[src/rtl/mxv_pkg.sv]
// Shared types, default sizing and the lane-mask helper for the mxv sequencer.
package mxv_pkg;

    localparam int MAX_N_DEF = 8;
    localparam int LANES_DEF = 4;
    localparam int NW_DEF    = $clog2(MAX_N_DEF + 1);
    localparam int LW_DEF    = (LANES_DEF > 1) ? $clog2(LANES_DEF) : 1;

    typedef enum logic [2:0] {
        IDLE    = 3'd0,
        ERR     = 3'd1,
        LOAD    = 3'd2,
        OP      = 3'd3,
        RESULT  = 3'd4,
        TX_POP  = 3'd5,
        TX_SEND = 3'd6,
        DONE    = 3'd7
    } state_t;

    typedef logic [NW_DEF-1:0] cnt_t;
    typedef logic [LW_DEF-1:0] lane_idx_t;

    // Bit i is set when lane i maps onto a real row (row_base + i < n_q).
    // Returned 32 bits wide so any instance can truncate to its own LANES.
    function automatic logic [31:0] lane_mask(input int unsigned n_q,
                                              input int unsigned row_base);
        logic [31:0] m;
        m = 32'd0;
        for (int i = 0; i < 32; i++) begin
            m[i] = ((row_base + 32'(i)) < n_q);
        end
        return m;
    endfunction

endpackage

[src/rtl/mxv_index_ctr.sv]
// Bounded up-counter: synchronous clear, enable, wraps to zero after the
// terminal value 'limit'; tc flags cnt == limit.
module mxv_index_ctr #(
    parameter int W = 4
) (
    input  logic         clk,
    input  logic         rst,
    input  logic         clr,
    input  logic         en,
    input  logic [W-1:0] limit,
    output logic [W-1:0] cnt,
    output logic         tc
);

    logic [W-1:0] cnt_r;

    assign cnt = cnt_r;
    assign tc  = (cnt_r == limit);

    // count register: clear wins over enable, wrap at the terminal value
    always_ff @(posedge clk or negedge rst) begin
        if (!rst) begin
            cnt_r <= {W{1'b0}};
        end else if (clr) begin
            cnt_r <= {W{1'b0}};
        end else if (en) begin
            cnt_r <= tc ? {W{1'b0}} : (cnt_r + W'(1'b1));
        end
    end

endmodule

[src/rtl/mxv_sequencer.sv]
// Control sequencer for an N x N matrix by N-vector multiply on LANES parallel
// MAC lanes; results are collected per pass and drained to the UART TX path.
module mxv_sequencer
    import mxv_pkg::*;
#(
    parameter int MAX_N = MAX_N_DEF,
    parameter int LANES = LANES_DEF,
    parameter int NW    = $clog2(MAX_N + 1),
    parameter int LW    = (LANES > 1) ? $clog2(LANES) : 1
) (
    input  logic             clk,
    input  logic             rst,
    input  logic             start,
    input  logic [NW-1:0]    n,
    input  logic             op_empty,
    output logic             op_pop,
    output logic [LANES-1:0] lane_en,
    output logic             acc_clr,
    output logic [NW-1:0]    row_base,
    input  logic             res_full,
    output logic             res_push,
    output logic [LW-1:0]    res_lane,
    output logic             res_pop,
    output logic             tx_valid,
    input  logic             tx_ready,
    output logic             busy,
    output logic             done,
    output logic             err
);

    state_t state_r;
    state_t state_nxt_s;

    logic [NW-1:0] n_q_r;
    logic          n_cap_s;
    logic          n_ok_s;
    logic [NW-1:0] n_last_s;

    logic [NW-1:0] col_cnt_s;
    logic          col_tc_s;
    logic          col_clr_s;
    logic          col_inc_s;

    logic [LW-1:0] lane_cnt_s;
    logic          lane_tc_s;
    logic          lane_clr_s;
    logic          lane_inc_s;
    logic [LW-1:0] lane_last_s;

    logic [NW-1:0] pass_cnt_s;
    logic          pass_tc_s;
    logic          pass_clr_s;
    logic          pass_inc_s;
    logic [NW-1:0] pass_last_s;

    logic [NW-1:0] tx_cnt_s;
    logic          tx_tc_s;
    logic          tx_clr_s;
    logic          tx_inc_s;
    logic          tx_last_s;

    logic [NW-1:0]    row_base_s;
    logic [31:0]      rem_s;
    logic [NW-1:0]    active_s;
    logic [LANES-1:0] lane_mask_s;

    assign n_ok_s   = (n != {NW{1'b0}}) && (32'(n) <= 32'(MAX_N));
    assign n_last_s = n_q_r - NW'(1'b1);

    // Per-pass geometry: first row, number of live lanes and their mask.
    assign row_base_s  = NW'(32'(pass_cnt_s) * 32'(LANES));
    assign rem_s       = 32'(n_q_r) - 32'(row_base_s);
    assign active_s    = (rem_s < 32'(LANES)) ? NW'(rem_s) : NW'(LANES);
    assign lane_last_s = LW'(active_s - NW'(1'b1));
    assign lane_mask_s = LANES'(lane_mask(32'(n_q_r), 32'(row_base_s)));

    // Last pass index is floor((n_q-1)/LANES), i.e. row_base+LANES >= n_q.
    assign pass_last_s = NW'((32'(n_q_r) - 32'd1) / 32'(LANES));

    // Never send more words than the captured length, even on a corrupted count.
    assign tx_last_s = tx_tc_s || (tx_cnt_s > n_last_s);

    assign row_base = row_base_s;
    assign res_lane = lane_cnt_s;
    assign busy     = (state_r != IDLE);

    mxv_index_ctr #(.W(NW)) u_col_ctr (
        .clk   (clk),
        .rst   (rst),
        .clr   (col_clr_s),
        .en    (col_inc_s),
        .limit (n_last_s),
        .cnt   (col_cnt_s),
        .tc    (col_tc_s)
    );

    mxv_index_ctr #(.W(LW)) u_lane_ctr (
        .clk   (clk),
        .rst   (rst),
        .clr   (lane_clr_s),
        .en    (lane_inc_s),
        .limit (lane_last_s),
        .cnt   (lane_cnt_s),
        .tc    (lane_tc_s)
    );

    mxv_index_ctr #(.W(NW)) u_pass_ctr (
        .clk   (clk),
        .rst   (rst),
        .clr   (pass_clr_s),
        .en    (pass_inc_s),
        .limit (pass_last_s),
        .cnt   (pass_cnt_s),
        .tc    (pass_tc_s)
    );

    mxv_index_ctr #(.W(NW)) u_tx_ctr (
        .clk   (clk),
        .rst   (rst),
        .clr   (tx_clr_s),
        .en    (tx_inc_s),
        .limit (n_last_s),
        .cnt   (tx_cnt_s),
        .tc    (tx_tc_s)
    );

    // job length is captured on any start seen in IDLE, valid or not
    always_ff @(posedge clk or negedge rst) begin
        if (!rst) begin
            n_q_r <= {NW{1'b0}};
        end else if (n_cap_s) begin
            n_q_r <= n;
        end
    end

    // sequencer state register
    always_ff @(posedge clk or negedge rst) begin
        if (!rst) begin
            state_r <= IDLE;
        end else begin
            state_r <= state_nxt_s;
        end
    end

    // next-state, counter control and output decode
    always_comb begin
        state_nxt_s = state_r;
        n_cap_s     = 1'b0;
        col_clr_s   = 1'b0;
        col_inc_s   = 1'b0;
        lane_clr_s  = 1'b0;
        lane_inc_s  = 1'b0;
        pass_clr_s  = 1'b0;
        pass_inc_s  = 1'b0;
        tx_clr_s    = 1'b0;
        tx_inc_s    = 1'b0;
        op_pop      = 1'b0;
        lane_en     = {LANES{1'b0}};
        acc_clr     = 1'b0;
        res_push    = 1'b0;
        res_pop     = 1'b0;
        tx_valid    = 1'b0;
        done        = 1'b0;
        err         = 1'b0;

        case (state_r)
            IDLE: begin
                if (start) begin
                    n_cap_s = 1'b1;
                    if (n_ok_s) begin
                        col_clr_s   = 1'b1;
                        lane_clr_s  = 1'b1;
                        pass_clr_s  = 1'b1;
                        tx_clr_s    = 1'b1;
                        state_nxt_s = LOAD;
                    end else begin
                        state_nxt_s = ERR;
                    end
                end else begin
                    state_nxt_s = IDLE;
                end
            end
            ERR: begin
                err         = 1'b1;
                state_nxt_s = IDLE;
            end
            LOAD: begin
                if (op_empty) begin
                    state_nxt_s = LOAD;
                end else begin
                    op_pop      = 1'b1;
                    state_nxt_s = OP;
                end
            end
            OP: begin
                lane_en   = lane_mask_s;
                acc_clr   = (col_cnt_s == {NW{1'b0}});
                col_inc_s = 1'b1;
                if (col_tc_s) begin
                    lane_clr_s  = 1'b1;
                    state_nxt_s = RESULT;
                end else begin
                    state_nxt_s = LOAD;
                end
            end
            RESULT: begin
                if (res_full) begin
                    state_nxt_s = RESULT;
                end else begin
                    res_push   = 1'b1;
                    lane_inc_s = 1'b1;
                    if (!lane_tc_s) begin
                        state_nxt_s = RESULT;
                    end else if (pass_tc_s) begin
                        tx_clr_s    = 1'b1;
                        state_nxt_s = TX_POP;
                    end else begin
                        pass_inc_s  = 1'b1;
                        state_nxt_s = LOAD;
                    end
                end
            end
            TX_POP: begin
                res_pop     = 1'b1;
                state_nxt_s = TX_SEND;
            end
            TX_SEND: begin
                tx_valid = 1'b1;
                if (tx_ready) begin
                    tx_inc_s    = 1'b1;
                    state_nxt_s = tx_last_s ? DONE : TX_POP;
                end else begin
                    state_nxt_s = TX_SEND;
                end
            end
            DONE: begin
                done        = 1'b1;
                state_nxt_s = IDLE;
            end
            default: begin
                state_nxt_s = IDLE;
            end
        endcase
    end

endmodule

[config.mk]
export PLATFORM = ihp-sg13g2
export DESIGN_NAME = mxv_sequencer
export DESIGN_NICKNAME = d
export VERILOG_FILES = /design/src/rtl/mxv_pkg.sv /design/src/rtl/mxv_index_ctr.sv /design/src/rtl/mxv_sequencer.sv
export SDC_FILE = /design/constraint.sdc
export NUM_CORES = 1
export LEC_CHECK = 0
export BUFFER_PORTS_ARGS = -buffer_cell sg13g2_buf_4
export CAP_MARGIN = 30
export CORE_UTILIZATION = 55
export DETAILED_ROUTE_END_ITERATION = 8
export PLACE_DENSITY_LB_ADDON = 0.25
export SLEW_MARGIN = 20
export SYNTH_ARGS = -nofsm -noshare
export SYNTH_HDL_FRONTEND = slang
export SYNTH_HIERARCHICAL = 1
export SYNTH_SLANG_ARGS = --single-unit
[constraint.sdc]
create_clock -name clk -period 1.9 [get_ports clk]
set_input_delay 0.19 -clock clk [delete_from_list [all_inputs] [get_ports clk]]
set_output_delay 0.19 -clock clk [all_outputs]
set_load 0.01 [all_outputs]
# Word-level counts from Yosys, hierarchy flattened

Cells that the tools add are included.

Add/sub/neg operators: 11
Order comparisons: 7
Equal/unequal tests: 11
Multiplexer cells: 51
Reductions and logical operators: 11

Operators with widths:

| kind                | count |
|---|---|
| $mux 4              | 10 |
| $lt 32x3->1 const B | 1 |
| $mux 1              | 26 |
| $pmux 3 s7          | 1 |
| $lt 5x4->1          | 3 |
| $mux 3              | 5 |
| $mux 2              | 7 |
| $add 4x1->4 const B | 3 |
| $eq 3x3->1 const B  | 4 |
| $eq 4x4->1          | 3 |
| $add 4x2->5 const B | 2 |
| $reduce_bool 2->1   | 4 |
| $eq 3x2->1 const B  | 2 |
| $add 4x1->5 const B | 1 |
| $sub 4x1->5 const B | 1 |
| $sub 4x4->5         | 1 |
| $gt 4x4->1          | 1 |
| $le 4x4->1 const B  | 1 |
| $logic_not 4->1     | 1 |
| $lt 4x4->1          | 1 |
| $pmux 1 s2          | 2 |
| $reduce_bool 4->1   | 1 |
| $sub 4x1->4 const B | 1 |
| $eq 3x1->1 const B  | 1 |
| 8 further kinds     | 8 |

Bits in registers: 21
Bits of input ports: 10
Output and inout bits: 18
Word-level logic and storage cells: 97

# Longest topological paths before layout

Gate-level depths: netlist of run 1.

Depth after elaboration: 10
Depth in mapped cells: 14
Mapped depth without buffers: 14

# By module

Netlist of run 1, hierarchy kept.

By module, submodules not included:

| module                         | instances | cells an instance | area an instance (um2) | seq. area each (um2) |
|---|---|---|---|---|
| mxv_index_ctr at u_col_ctr ... | 3         | 28                | 448.1                  | 196.0 |
| mxv_sequencer                  | 1         | 103               | 1277.3                 | 342.9 |
| mxv_index_ctr at u_lane_ctr    | 1         | 17                | 237.6                  | 98.0 |

# Worst setup path after synthesis of run 1

OpenSTA, ideal clock, no wires.

Path type: register to register
Start: register u_pass_ctr.cnt_r[1] (netlist: u_pass_ctr/cnt[1])
End: register u_pass_ctr.cnt_r[3] (netlist: u_pass_ctr/cnt[3])
Setup time: 0.122 ns
Arrival: 1.669 ns
Data required time: 1.778 ns
Slack: 0.108 ns
Cell stages (with the launch flop): 15
Buffers on the path: 0
Clock period less this slack: 1.792 ns
Cell sequence: dfrbpq_1 -> nand2b_1 -> nand2_1 -> nor3_1 -> nand2_1 -> xor2_1 -> nor2_1 -> inv_1 -> nor3_1 -> nand2_1 -> nor3_1 -> nand4_1 -> xnor2_1 -> o21ai_1 -> nor2_1

Cells in the longest elaborated chain, start to end: 9
Elaborated cells on any way between the ends: 15
Those cells by class: 3 x add/sub; 1 x order compare; 2 x eq/ne; 8 x mux; 1 x reduce/logical

Ends and longest elaborated chain:

| element                     | line                 | RTL |
|---|---|---|
| start, declared             | mxv_index_ctr.sv:15  | `logic [W-1:0] cnt_r;` |
| start signal, assigned      | mxv_index_ctr.sv:23  | `cnt_r <= {W{1'b0}};` |
| start signal, assigned      | mxv_index_ctr.sv:25  | `cnt_r <= {W{1'b0}};` |
| start signal, assigned      | mxv_index_ctr.sv:27  | `cnt_r <= tc ? {W{1'b0}} : (cnt_r + W'(1'b1));` |
| $sub 4x4->5                 | mxv_sequencer.sv:72  | `assign rem_s = 32'(n_q_r) - 32'(row_base_s);` |
| $lt 32x3->1                 | mxv_sequencer.sv:73  | `assign active_s = (rem_s < 32'(LANES)) ? NW'(rem_s) : NW'(LANES);` |
| $mux 2                      | mxv_sequencer.sv:73  |  |
| $sub 2x1->2                 | mxv_sequencer.sv:74  | `assign lane_last_s = LW'(active_s - NW'(1'b1));` |
| net lane_last_s[0]          | mxv_sequencer.sv:48  | `logic [LW-1:0] lane_last_s;` |
| $eq 2x2->1                  | mxv_index_ctr.sv:18  | `assign tc = (cnt_r == limit);` |
| net lane_tc_s               | mxv_sequencer.sv:45  | `logic lane_tc_s;` |
| $mux 1                      | mxv_sequencer.sv:212 | `if (!lane_tc_s) begin` |
| $mux 1                      | mxv_sequencer.sv:207 | `if (res_full) begin` |
| $mux 1                      | mxv_sequencer.sv:166 | `case (state_r)` |
| net pass_inc_s              | mxv_sequencer.sv:53  | `logic pass_inc_s;` |
| $reduce_bool 2->1 (no line) | -                    |  |

The timed path passes the listed nets, and every way through them passes these cells. The select of a mux whose other input is x is not followed.
A chain may end at the register's enable or synchronous reset.

# Worst setup path after layout of run 1

Start: register n_q_r[2]
End: register u_pass_ctr.cnt_r[1] (netlist: u_pass_ctr/cnt[1])

Cells in the longest elaborated chain, start to end: 9
Elaborated cells on any way between the ends: 15
Those cells by class: 3 x add/sub; 1 x order compare; 2 x eq/ne; 8 x mux; 1 x reduce/logical

Ends and longest elaborated chain:

| element                     | line                 | RTL |
|---|---|---|
| start, declared             | mxv_sequencer.sv:34  | `logic [NW-1:0] n_q_r;` |
| start signal, assigned      | mxv_sequencer.sv:130 | `n_q_r <= {NW{1'b0}};` |
| start signal, assigned      | mxv_sequencer.sv:132 | `n_q_r <= n;` |
| $sub 4x4->5                 | mxv_sequencer.sv:72  |  |
| $lt 32x3->1                 | mxv_sequencer.sv:73  |  |
| $mux 2                      | mxv_sequencer.sv:73  |  |
| $sub 2x1->2                 | mxv_sequencer.sv:74  |  |
| net lane_last_s[1]          | mxv_sequencer.sv:48  |  |
| $eq 2x2->1                  | mxv_index_ctr.sv:18  |  |
| net lane_tc_s               | mxv_sequencer.sv:45  |  |
| $mux 1                      | mxv_sequencer.sv:212 |  |
| $mux 1                      | mxv_sequencer.sv:207 |  |
| $mux 1                      | mxv_sequencer.sv:166 |  |
| net pass_inc_s              | mxv_sequencer.sv:53  |  |
| $reduce_bool 2->1 (no line) | -                    |  |

The timed path passes the listed nets, and every way through them passes these cells. The select of a mux whose other input is x is not followed.

==> results.json, run 1 <==
{
  "cts_made_buffers": 5,
  "start_util_pct": 58.76,
  "fin_worst_skew_ns": 0.003226,
  "die_x_um": 107.1,
  "dp.cells": 247,
  "grt_first_pass_wirelength_um": 8949,
  "final_max_slew_viol_count": 0,
  "layout.core_utilization_pct": 70.73,
  "hold_class": "primary input to asynchronous set/reset pin",
  "postRouteAntennaNets": 0,
  "startpoint_type": "flip-flop",
  "synth.avg_cell_area_um2": 14.02,
  "path_delay_family": "simple AND/OR/NAND/NOR gates",
  "post_dr_wirelength_cell_um": 21.27,
  "clk_pin_slew_worst_paths_ns": 0.04,
  "tightest_slew_ns": 0.2580,
  "clock_tree.root_cell": "buf_4",
  "slowest_stage": "dfrbpq_1",
  "grt.metal4_usage_pct": 0.08565,
  "timing_hold_violations_final": 0,
  "die_area_um2": 11470,
  "clock-sinks": 21,
  "ys_top_cells_by_count": "dfrbpq_1 (21), inv_1 (21), xnor2_1 (19)",
  "worstPathArrival_ns": 1.79,
  "area.growth.synth_to_final_pct": 20.37,
  "clock_tree.htree_level_count": 2,
  "global_route.usage.metal3_pct": 10.88,
  "gr_ovfl_total": 0,
  "syn_area_um2": 2859,
  "yosys-top-cells-area": "dfrbpq_1 (36%), xnor2_1 (9.6%), a21oi_1 (5.4%)",
  "grt_busiest_layer": "Metal2",
  "post_layout_nonfiller_instances": 257,
  "num_antenna_cells": 0,
  "worst-path-buf-inv": 1,
  "final.setup.worst_slack_ns": 0.1785,
  "fp-row-count": 18,
  "finalNetCount": 266,
  "number_of_instances_in_the_synthesized_netlist": 204,
  "final-setup-viol-count": 0,
  "postRouteWirelength_um": 5466,
  "critPathKind": "flip-flop to flip-flop",
  "synthesis.yosys.warnings": 7,
  "power.ir.vdd_worst_uv": 6977,
  "grt_setup_unrepaired": "false",
  "fp.dieH_um": 107.1,
  "place.detailed.hpwl_um": 4544,
  "cell_repeated_most_along_the_worst_path": "nor3_2",
  "std_cell_core_area_um2": 4866,
  "pin_count": 28,
  "timing.final.crit_period_ns": 1.722,
  "crit_path_end_kind": "flip-flop",
  "track_usage_pct": 7.058,
  "synth.yosys.seq_area_share_pct": 35.98,
  "ys_types": 29,
  "run_status": "finished, final reports clean",
  "first_global_vias": 1540,
  "final_weighted_congestion_in_routability_driven_placement": 0.5237,
  "max_fanout_violation_count": 0,
  "vias_per_cell": 6.086,
  "worst-endpoint-required_ns": 1.97,
  "leakagePower_nw": 108.8,
  "share_of_layout_cells_above_drive_strength_1_pct": 16.73,
  "worst-path-max-fanout": 4,
  "postSynth.topFlopCell": "dfrbpq_1",
  "globalRoutemetal2Util_pct": 18.16,
  "fin_total_pwr_w": 0.002231,
  "drtIter0Drc": 130,
  "cts_hold_repair.buffers": 0,
  "max_slew_margin_pct": 89.71,
  "fmaxAchievable_ghz": 0.5809,
  "tritoncts": "done",
  "drc_errors": 0,
  "n_fill_cell": 240,
  "aggregate_negative_setup_slack_ns": 0,
  "grt_antenna_before_repair": 0,
  "crit_chain": "nand2b_1 -> nand2_1 -> nor3_2 -> nand2b_1 -> xor2_1 -> nor2_1 -> inv_1 -> nor3_2 -> nand2_1 -> nor3_2 -> nor2b_2 -> mux2_2 -> a22oi_1 -> nor2_1",
  "netlist.area_leader.share_pct": 35.98,
  "tap-cell-count": 0,
  "clk_path_buf_depth": 2,
  "max-cap-violations": 0,
  "postSynthRegisterBits": 21,
  "worst_path_largest_cell_delay_ns": 0.19,
  "grt_max_degree": 9,
  "pwr_density_cell_nw_per_um2": 648.2,
  "firstDrtPassIters": 4,
  "synth_top_cell_by_area": "dfrbpq_1",
  "port-buffer-count": 25,
  "final_min_period_over_clock_period_pct": 90.61,
  "clk-insertion-delay-late_ns": 0.19,
  "vias": 1564,
  "dpl_worst_slack_ns": 0.006085
}
cell type report:
type / count / area, um^2 / share of cell area, %
clock inverters: 3 / 16.33 / 0.4744
multi-input cells: 156 / 1658 / 48.18
tie cells: 2 / 14.52 / 0.4217
repair buffers: 49 / 537.1 / 15.60
flip-flops and latches: 21 / 1029 / 29.89
clock buffers: 5 / 72.58 / 2.109
inverters: 21 / 114.3 / 3.321
report_power, final:
part	total, W	internal [W]	switching, W
Combinational	0.00110	0.000540	0.000561
Clock	0.000201	0.000102	0.0000994
Sequential	0.000929	0.000799	0.000130
Total	0.00223	0.00144	0.000790
flip-flops by register name (all words and copies together) (netlist names):
name / flops
u_pass_ctr/cnt: 4
u_lane_ctr/cnt: 2
u_col_ctr/cnt: 4
u_tx_ctr/cnt: 4
state_r: 3
n_q_r: 4
path summary, 6_finish.rpt:
| kind | depth (start not counted) | startpoint | slack [ns] | to |
|---|---|---|---|---|
| setup / recovery | 14 | n_q_r[2] | 0.18 | u_pass_ctr/cnt[1] |
| hold / removal | 1 | rst | 0.20 | n_q_r[1] |
| setup reg to reg | 14 | n_q_r[2] | 0.18 | u_pass_ctr/cnt[1] |
| hold reg to reg | 2 | u_pass_ctr/cnt[2] | 0.34 | u_pass_ctr/cnt[2] |
| max in group asynchronous | 2 | rst | 1.40 | u_col_ctr/cnt[0] |
| min in group clk | 2 | n[0] | 0.21 | n_q_r[0] |
metrics by stage:
stage / instance area (um^2) / hold WS, ns
2_1_floorplan: 2867 / 0.2870
3_3_place_gp: 3313 / 0.3304
3_5_place_dp: 3313 / 0.3297
4_1_cts: 3409 / 0.2006
5_1_grt: 3442 / 0.1991
6_report: 3442 / 0.2028
cell families after synthesis:
family / Yosys count / share of synthesized area [%]
and+or+nand+nor: 87 / 27.79
DFF: 21 / 35.98
buffers and inverters: 26 / 6.663
other: 1 / 0.2538
AOI/OAI and AO/OA: 41 / 13.76
xor gates and xnor gates: 21 / 10.66
muxes: 7 / 4.886
cell usage in the layout, fill, tap and decap left out, types with 2 or more instances in the layout:
cell / n
buf_4: 30
inv_1: 24
buf_1: 24
dfrbpq_1: 21
xnor2_1: 19
nand2_1: 18
a21oi_1: 17
o21ai_1: 16
nor2_1: 15
nor2b_1: 10
nand4_1: 8
nand2b_1: 7
mux2_2: 7
and2_1: 6
a22oi_1: 5
nand3b_1: 4
nor3_2: 4
or2_1: 3
and4_1: 3
nor4_1: 2
nor3_1: 2
a21o_1: 2
nand3_1: 2
tielo: 2
xor2_1: 2
routing by layer:
metal   routed length, um  share of wire (%)
Metal3               2451                 45
Metal5                  0                  0
Metal2               2786                 51
Metal4                228                4.2
repair_timing:
item                       CTS  global route
setup buffers                0             2
resized for setup            1             3
pin swaps                    0             4
setup endpoints to repair    2             4
No activity file was read; power rests on OpenSTA's default activity.
==> inputs of run 2 (changes only) <==
--- a/config.mk
+++ b/config.mk
@@ -7,7 +7,8 @@
 export LEC_CHECK = 0
 export BUFFER_PORTS_ARGS = -buffer_cell sg13g2_buf_4
 export CAP_MARGIN = 30
-export CORE_UTILIZATION = 55
+export CORE_UTILIZATION = 46
+export CTS_BUF_LIST = sg13g2_buf_4 sg13g2_buf_8 sg13g2_buf_16
 export DETAILED_ROUTE_END_ITERATION = 8
 export PLACE_DENSITY_LB_ADDON = 0.25
 export SLEW_MARGIN = 20
==> run 2 against run 1 <==
Compared with the run above:
- worst setup slack got worse by 0.013 ns
- clock-buffer cell count did not move
- clock power rose by 2%
- largest power group unchanged
- critical path type unchanged
- largest cell class unchanged
==> results.json, run 2 (synthesis results as in run 1) <==
{
  "worst-path-max-fanout": 5,
  "clock-sinks": 21,
  "grt_first_pass_wirelength_um": 8870,
  "die_x_um": 113.8,
  "power_report.internal_total_w": 0.001452,
  "timing_hold_violations_final": 0,
  "max_slew_margin_pct": 89.30,
  "gr_ovfl_total": 0,
  "crit_path_end_kind": "flip-flop",
  "timing.final.crit_period_ns": 1.734,
  "fmaxAchievable_ghz": 0.5766,
  "tightest_slew_ns": 0.2682,
  "place.detailed.hpwl_um": 4273,
  "sw_share_pct": 35.30,
  "vias_per_cell": 5.766,
  "first_global_vias": 1485,
  "tap-cell-count": 0,
  "clock_tree.root_cell": "buf_4",
  "layout.cells.most_common_list": "buf_4 (30), inv_1 (24), buf_1 (23)",
  "finalNetCount": 265,
  "clk_pin_slew_worst_paths_ns": 0.05,
  "critPathKind": "flip-flop to flip-flop",
  "final_min_period_over_clock_period_pct": 91.29,
  "post_dr_wirelength_cell_um": 21.41,
  "final.hold.worst_slack_ns": 0.2043,
  "track_usage_pct": 6.261,
  "drtIter0Drc": 93,
  "vias": 1476,
  "worstPathArrival_ns": 1.81,
  "leakagePower_nw": 166.2,
  "area.growth.synth_to_final_pct": 20.88,
  "postRouteWirelength_um": 5482,
  "std_cell_core_area_um2": 5915,
  "clk_path_buf_depth": 2,
  "max_fanout_violation_count": 0,
  "postRouteAntennaNets": 0,
  "num_antenna_cells": 0,
  "final.setup.worst_slack_ns": 0.1656,
  "firstDrtPassIters": 4,
  "grt_antenna_before_repair": 0,
  "final_max_slew_viol_count": 0,
  "cts_made_buffers": 5,
  "layout.core_utilization_pct": 58.44,
  "pwr_density_cell_nw_per_um2": 649.4,
  "share_of_layout_cells_above_drive_strength_1_pct": 19.14,
  "dpl_worst_slack_ns": -0.1112,
  "start_util_pct": 48.34,
  "seq_power_share_pct": 41.6,
  "clk-insertion-delay-late_ns": 0.19,
  "run_status": "finished, final reports clean",
  "power.switching_w": 0.0007924,
  "max-cap-violations": 0,
  "grt_max_degree": 9,
  "pin_count": 28,
  "final-setup-viol-count": 0,
  "clock_power_share_pct": 9.1,
  "worst-r2r-setup-slack_ns": 0.17,
  "die_area_um2": 12960,
  "combPwrFrac_pct": 49.2,
  "drc_errors": 0,
  "hold_class": "primary input to asynchronous set/reset pin",
  "tritoncts": "done",
  "fp-row-count": 20,
  "port-buffer-count": 25,
  "mostFrequentLayoutCell": "buf_4",
  "startpoint_type": "flip-flop",
  "worst-endpoint-required_ns": 1.97,
  "fin_worst_skew_ns": 0.004610,
  "final_weighted_congestion_in_routability_driven_placement": 0.5024,
  "clock_tree.htree_level_count": 2,
  "fp.dieH_um": 113.8,
  "power.ir.vdd_worst_uv": 8152
}
[run 2: cell type report]
type,count,area [um^2]
clock inverters,3,16.33
flip-flops and latches,21,1031
tie cells,2,14.52
inverters,21,114.3
clock buffers,5,72.58
fillers,359,2459
multi-input cells,156,1678
repair buffers,48,529.8
[run 2: path summary, 6_finish.rpt]
kind | from | endpoint | depth (start not counted)
worst max-delay path | u_pass_ctr/cnt[0] | u_pass_ctr/cnt[3] | 14
worst min-delay path | rst | u_tx_ctr/cnt[0] | 1
worst max register to register | u_pass_ctr/cnt[0] | u_pass_ctr/cnt[3] | 14
worst min register to register | u_pass_ctr/cnt[2] | u_pass_ctr/cnt[2] | 2
max in group asynchronous | rst | u_col_ctr/cnt[2] | 2
min in group clk | n[2] | n_q_r[2] | 2
[run 2: power by group through the flow]
stage | sequential (W) | combinational, W | clock (W)
floorplan | 0.000929 | 0.000745 | 0
global placement | 0.000935 | 0.00102 | 0
detailed placement | 0.000939 | 0.00104 | 0
CTS | 0.000932 | 0.00105 | 0.000212
global route | 0.000958 | 0.00123 | 0.000232
finish | 0.000934 | 0.00111 | 0.000205
[run 2: timing repair]
item                                    in CTS  in global routing
pin swaps                                    1                  8
gates resized for setup                      2                  8
gates cloned                                 0                  0
setup buffers                                1                  4
hold buffers                                 0                  0
endpoints found under the setup margin       4                  4
[run 2: worst max-delay path, stage by stage, from the launching register on]
cell	delay, ns
dfrbpq_1	0.22
nand2b_1	0.08
nand2_2	0.06
nor3_2	0.14
nand2b_1	0.11
xor2_1	0.14
nor2_2	0.09
inv_1	0.05
nor3_2	0.11
nand2_2	0.07
nor3_2	0.15
nand4_1	0.16
xnor2_1	0.12
o21ai_1	0.07
nor2_1	0.06
[run 2: metrics by stage]
step / area (um^2) / power (W) / std cells / TNS [ns]
6_report: 3456 / 0.002245 / 256 / 0
4_1_cts: 3395 / 0.002194 / 252 / 0
3_5_place_dp: 3284 / 0.001974 / 243 / -0.2176
3_3_place_gp: 3284 / 0.001960 / 243 / 0
5_1_grt: 3456 / 0.002415 / 256 / -0.04028
2_1_floorplan: 2867 / 0.001675 / 205 / 0
[run 2: layer usage]
layer / share of wire, % / up-vias / routed length, um / global-route usage, %
Metal1: - / 807 / - / -
Metal2: 53 / 639 / 2893 / 15.60
Metal3: 44 / 30 / 2439 / 10.08
Metal4: 2.7 / 0 / 149 / 0
Metal5: 0 / - / 0 / 0
==> inputs of run 3 (changes only) <==
--- a/config.mk
+++ b/config.mk
@@ -10,6 +10,7 @@
 export CORE_UTILIZATION = 46
 export CTS_BUF_LIST = sg13g2_buf_4 sg13g2_buf_8 sg13g2_buf_16
 export DETAILED_ROUTE_END_ITERATION = 8
+export GPL_ROUTABILITY_DRIVEN = 0
 export PLACE_DENSITY_LB_ADDON = 0.25
 export SLEW_MARGIN = 20
 export SYNTH_ARGS = -nofsm -noshare
==> constraint.sdc (replaced) <==
create_clock -name clk -period 1.7 [get_ports clk]
set_input_delay 0.17 -clock clk [delete_from_list [all_inputs] [get_ports clk]]
set_output_delay 0.17 -clock clk [all_outputs]
set_load 0.01 [all_outputs]
==> run 3 against run 2 <==
Compared with the run above:
- sequential power is 11% higher
- critical endpoint unchanged
- highest routed layer unchanged
- critical path type unchanged
- largest power group unchanged
- register-to-register slack worse by 0.14 ns
- global-route usage down 0.11 points
==> results.json, run 3 (synthesis results as in run 1) <==
{
  "run_status": "finished, final reports clean",
  "grt_max_degree": 9,
  "dr_wl_metal3_um": 2459,
  "track_usage_pct": 6.147,
  "place.detailed.hpwl_um": 4267,
  "final-setup-viol-count": 0,
  "fp-row-count": 20,
  "cts_made_buffers": 5,
  "gr_ovfl_total": 0,
  "timing.final.crit_period_ns": 1.671,
  "postRouteWirelength_um": 5597,
  "max-cap-violations": 0,
  "metal2Wirelength_um": 2818,
  "final.hold.worst_slack_ns": 0.1836,
  "area.growth.synth_to_final_pct": 26.71,
  "drc_errors": 0,
  "pwr_density_cell_nw_per_um2": 729.2,
  "layout.cells.most_common_list": "buf_1 (42), buf_4 (30), inv_1 (22)",
  "cts_hold_repair.buffers": 0,
  "startpoint_type": "flip-flop",
  "clk_pin_slew_worst_paths_ns": 0.05,
  "worst_r2r_path_depth": 14,
  "clock-sinks": 21,
  "cell_repeated_most_along_the_worst_path": "nor3_2",
  "power.ir.vdd_worst_uv": 6893,
  "crit_path_end_kind": "flip-flop",
  "leakagePower_nw": 165.3,
  "start_util_pct": 48.34,
  "timing_hold_violations_final": 0,
  "tightest_slew_ns": 0.2415,
  "grt_antenna_before_repair": 0,
  "post_layout_nonfiller_instances": 278,
  "vias_per_cell": 5.637,
  "num_antenna_cells": 0,
  "worst_path_largest_cell_delay_ns": 0.20,
  "finalNetCount": 287,
  "hold_class": "primary input to asynchronous set/reset pin",
  "std_cell_core_area_um2": 5915,
  "n_fill_cell": 322,
  "fin_worst_skew_ns": 0.005192,
  "drtIter0Drc": 158,
  "tritoncts": "done",
  "final_max_slew_viol_count": 0,
  "crit_chain": "nand2b_1 -> nand2_2 -> nor3_2 -> nand2b_1 -> xor2_1 -> nor2_2 -> inv_2 -> nor3_2 -> nand2_2 -> nor3_2 -> nand4_1 -> xnor2_1 -> o21ai_1 -> nor2_1",
  "firstDrtPassIters": 4,
  "final_min_period_over_clock_period_pct": 98.28,
  "max_slew_margin_pct": 90.37,
  "vias": 1567,
  "critPathKind": "flip-flop to flip-flop",
  "die_area_um2": 12960,
  "mostFrequentLayoutCell": "buf_1",
  "clk_path_buf_depth": 2,
  "pin_count": 28,
  "fmaxAchievable_ghz": 0.5985,
  "clock_tree.htree_level_count": 2,
  "fp.dieH_um": 113.8,
  "worst-endpoint-required_ns": 1.78,
  "postRouteAntennaNets": 0,
  "worstPathArrival_ns": 1.75,
  "die_x_um": 113.8,
  "worst-path-max-fanout": 5,
  "slowest_stage": "dfrbpq_2",
  "clock_tree.root_cell": "buf_4",
  "grt_setup_unrepaired": "true",
  "wl_metal4_um": 320,
  "tap-cell-count": 0,
  "grt_first_pass_wirelength_um": 8697,
  "port-buffer-count": 25,
  "clk-insertion-delay-late_ns": 0.19,
  "share_of_layout_cells_above_drive_strength_1_pct": 19.78,
  "post_dr_wirelength_cell_um": 20.13,
  "dp.cells": 252,
  "max_fanout_violation_count": 0,
  "first_global_vias": 1473
}
run 3: repair_timing:
item / in CTS / in global routing
resized for setup: 2 / 12
endpoints found under the setup margin: 2 / 9
setup buffers: 16 / 4
pin swaps: 3 / 13
run 3: final cells by class:
| class | instances | area, um^2 | area share [%] |
|---|---|---|---|
| multi-input cells | 156 | 1673 | 46.17 |
| flip-flops and latches | 21 | 1034 | 28.54 |
| repair buffers | 70 | 694.9 | 19.18 |
| inverters | 21 | 117.9 | 3.255 |
| clock buffers | 5 | 72.58 | 2.003 |
| clock inverters | 3 | 16.33 | 0.4507 |
| tie cells | 2 | 14.52 | 0.4006 |
run 3: metal layers:
layer   track usage [%]  vias to the layer above  share of wire [%]
Metal5                0                        -                  0
Metal4                0                        0                5.7
Metal3            10.02                       58                 44
Metal2            15.15                      657                 50
Metal1                -                      852                  -
run 3: report_power, final:
part	internal, W	switching (W)
logic	0.000703	0.000670
registers	0.000900	0.000142
clock network	0.000114	0.000113
run 3: critical path: cells and delay by family (launching register included):
family	cells	cell delay, ns
DFF	1	0.20
and+or+nand+nor	10	1.01
AOI/OAI and AO/OA	1	0.06
buffers and inverters	1	0.04
xor gates and xnor gates	2	0.25
run 3: path summary, 6_finish.rpt:
| check | slack (ns) | start | end |
|---|---|---|---|
| worst max register to register | 0.03 | n_q_r[2] | u_pass_ctr/cnt[3] |
| min in group clk | 0.19 | n[1] | n_q_r[1] |
| worst max-delay path | 0.03 | n_q_r[2] | u_pass_ctr/cnt[3] |
| max in group asynchronous | 1.23 | rst | u_col_ctr/cnt[0] |
| worst min register to register | 0.34 | u_pass_ctr/cnt[2] | u_pass_ctr/cnt[2] |
| worst min-delay path | 0.18 | rst | n_q_r[0] |
run 3: per-stage QoR:
| step | worst slack (ns) | util (%) | instance area (um^2) | power [W] | TNS, ns |
|---|---|---|---|---|---|
| after floorplan | 0.02806 | - | 2881 | 0.001879 | 0 |
| after global placement | 0.02394 | 56.87 | 3364 | 0.002251 | 0 |
| after detailed placement | -0.01836 | 56.87 | 3364 | 0.002261 | -0.02063 |
| after CTS | 0.03457 | 60.52 | 3580 | 0.002580 | 0 |
| after global routing | -0.1239 | 61.26 | 3623 | 0.002839 | -0.3341 |
| final | 0.02924 | 61.26 | 3623 | 0.002642 | 0 |
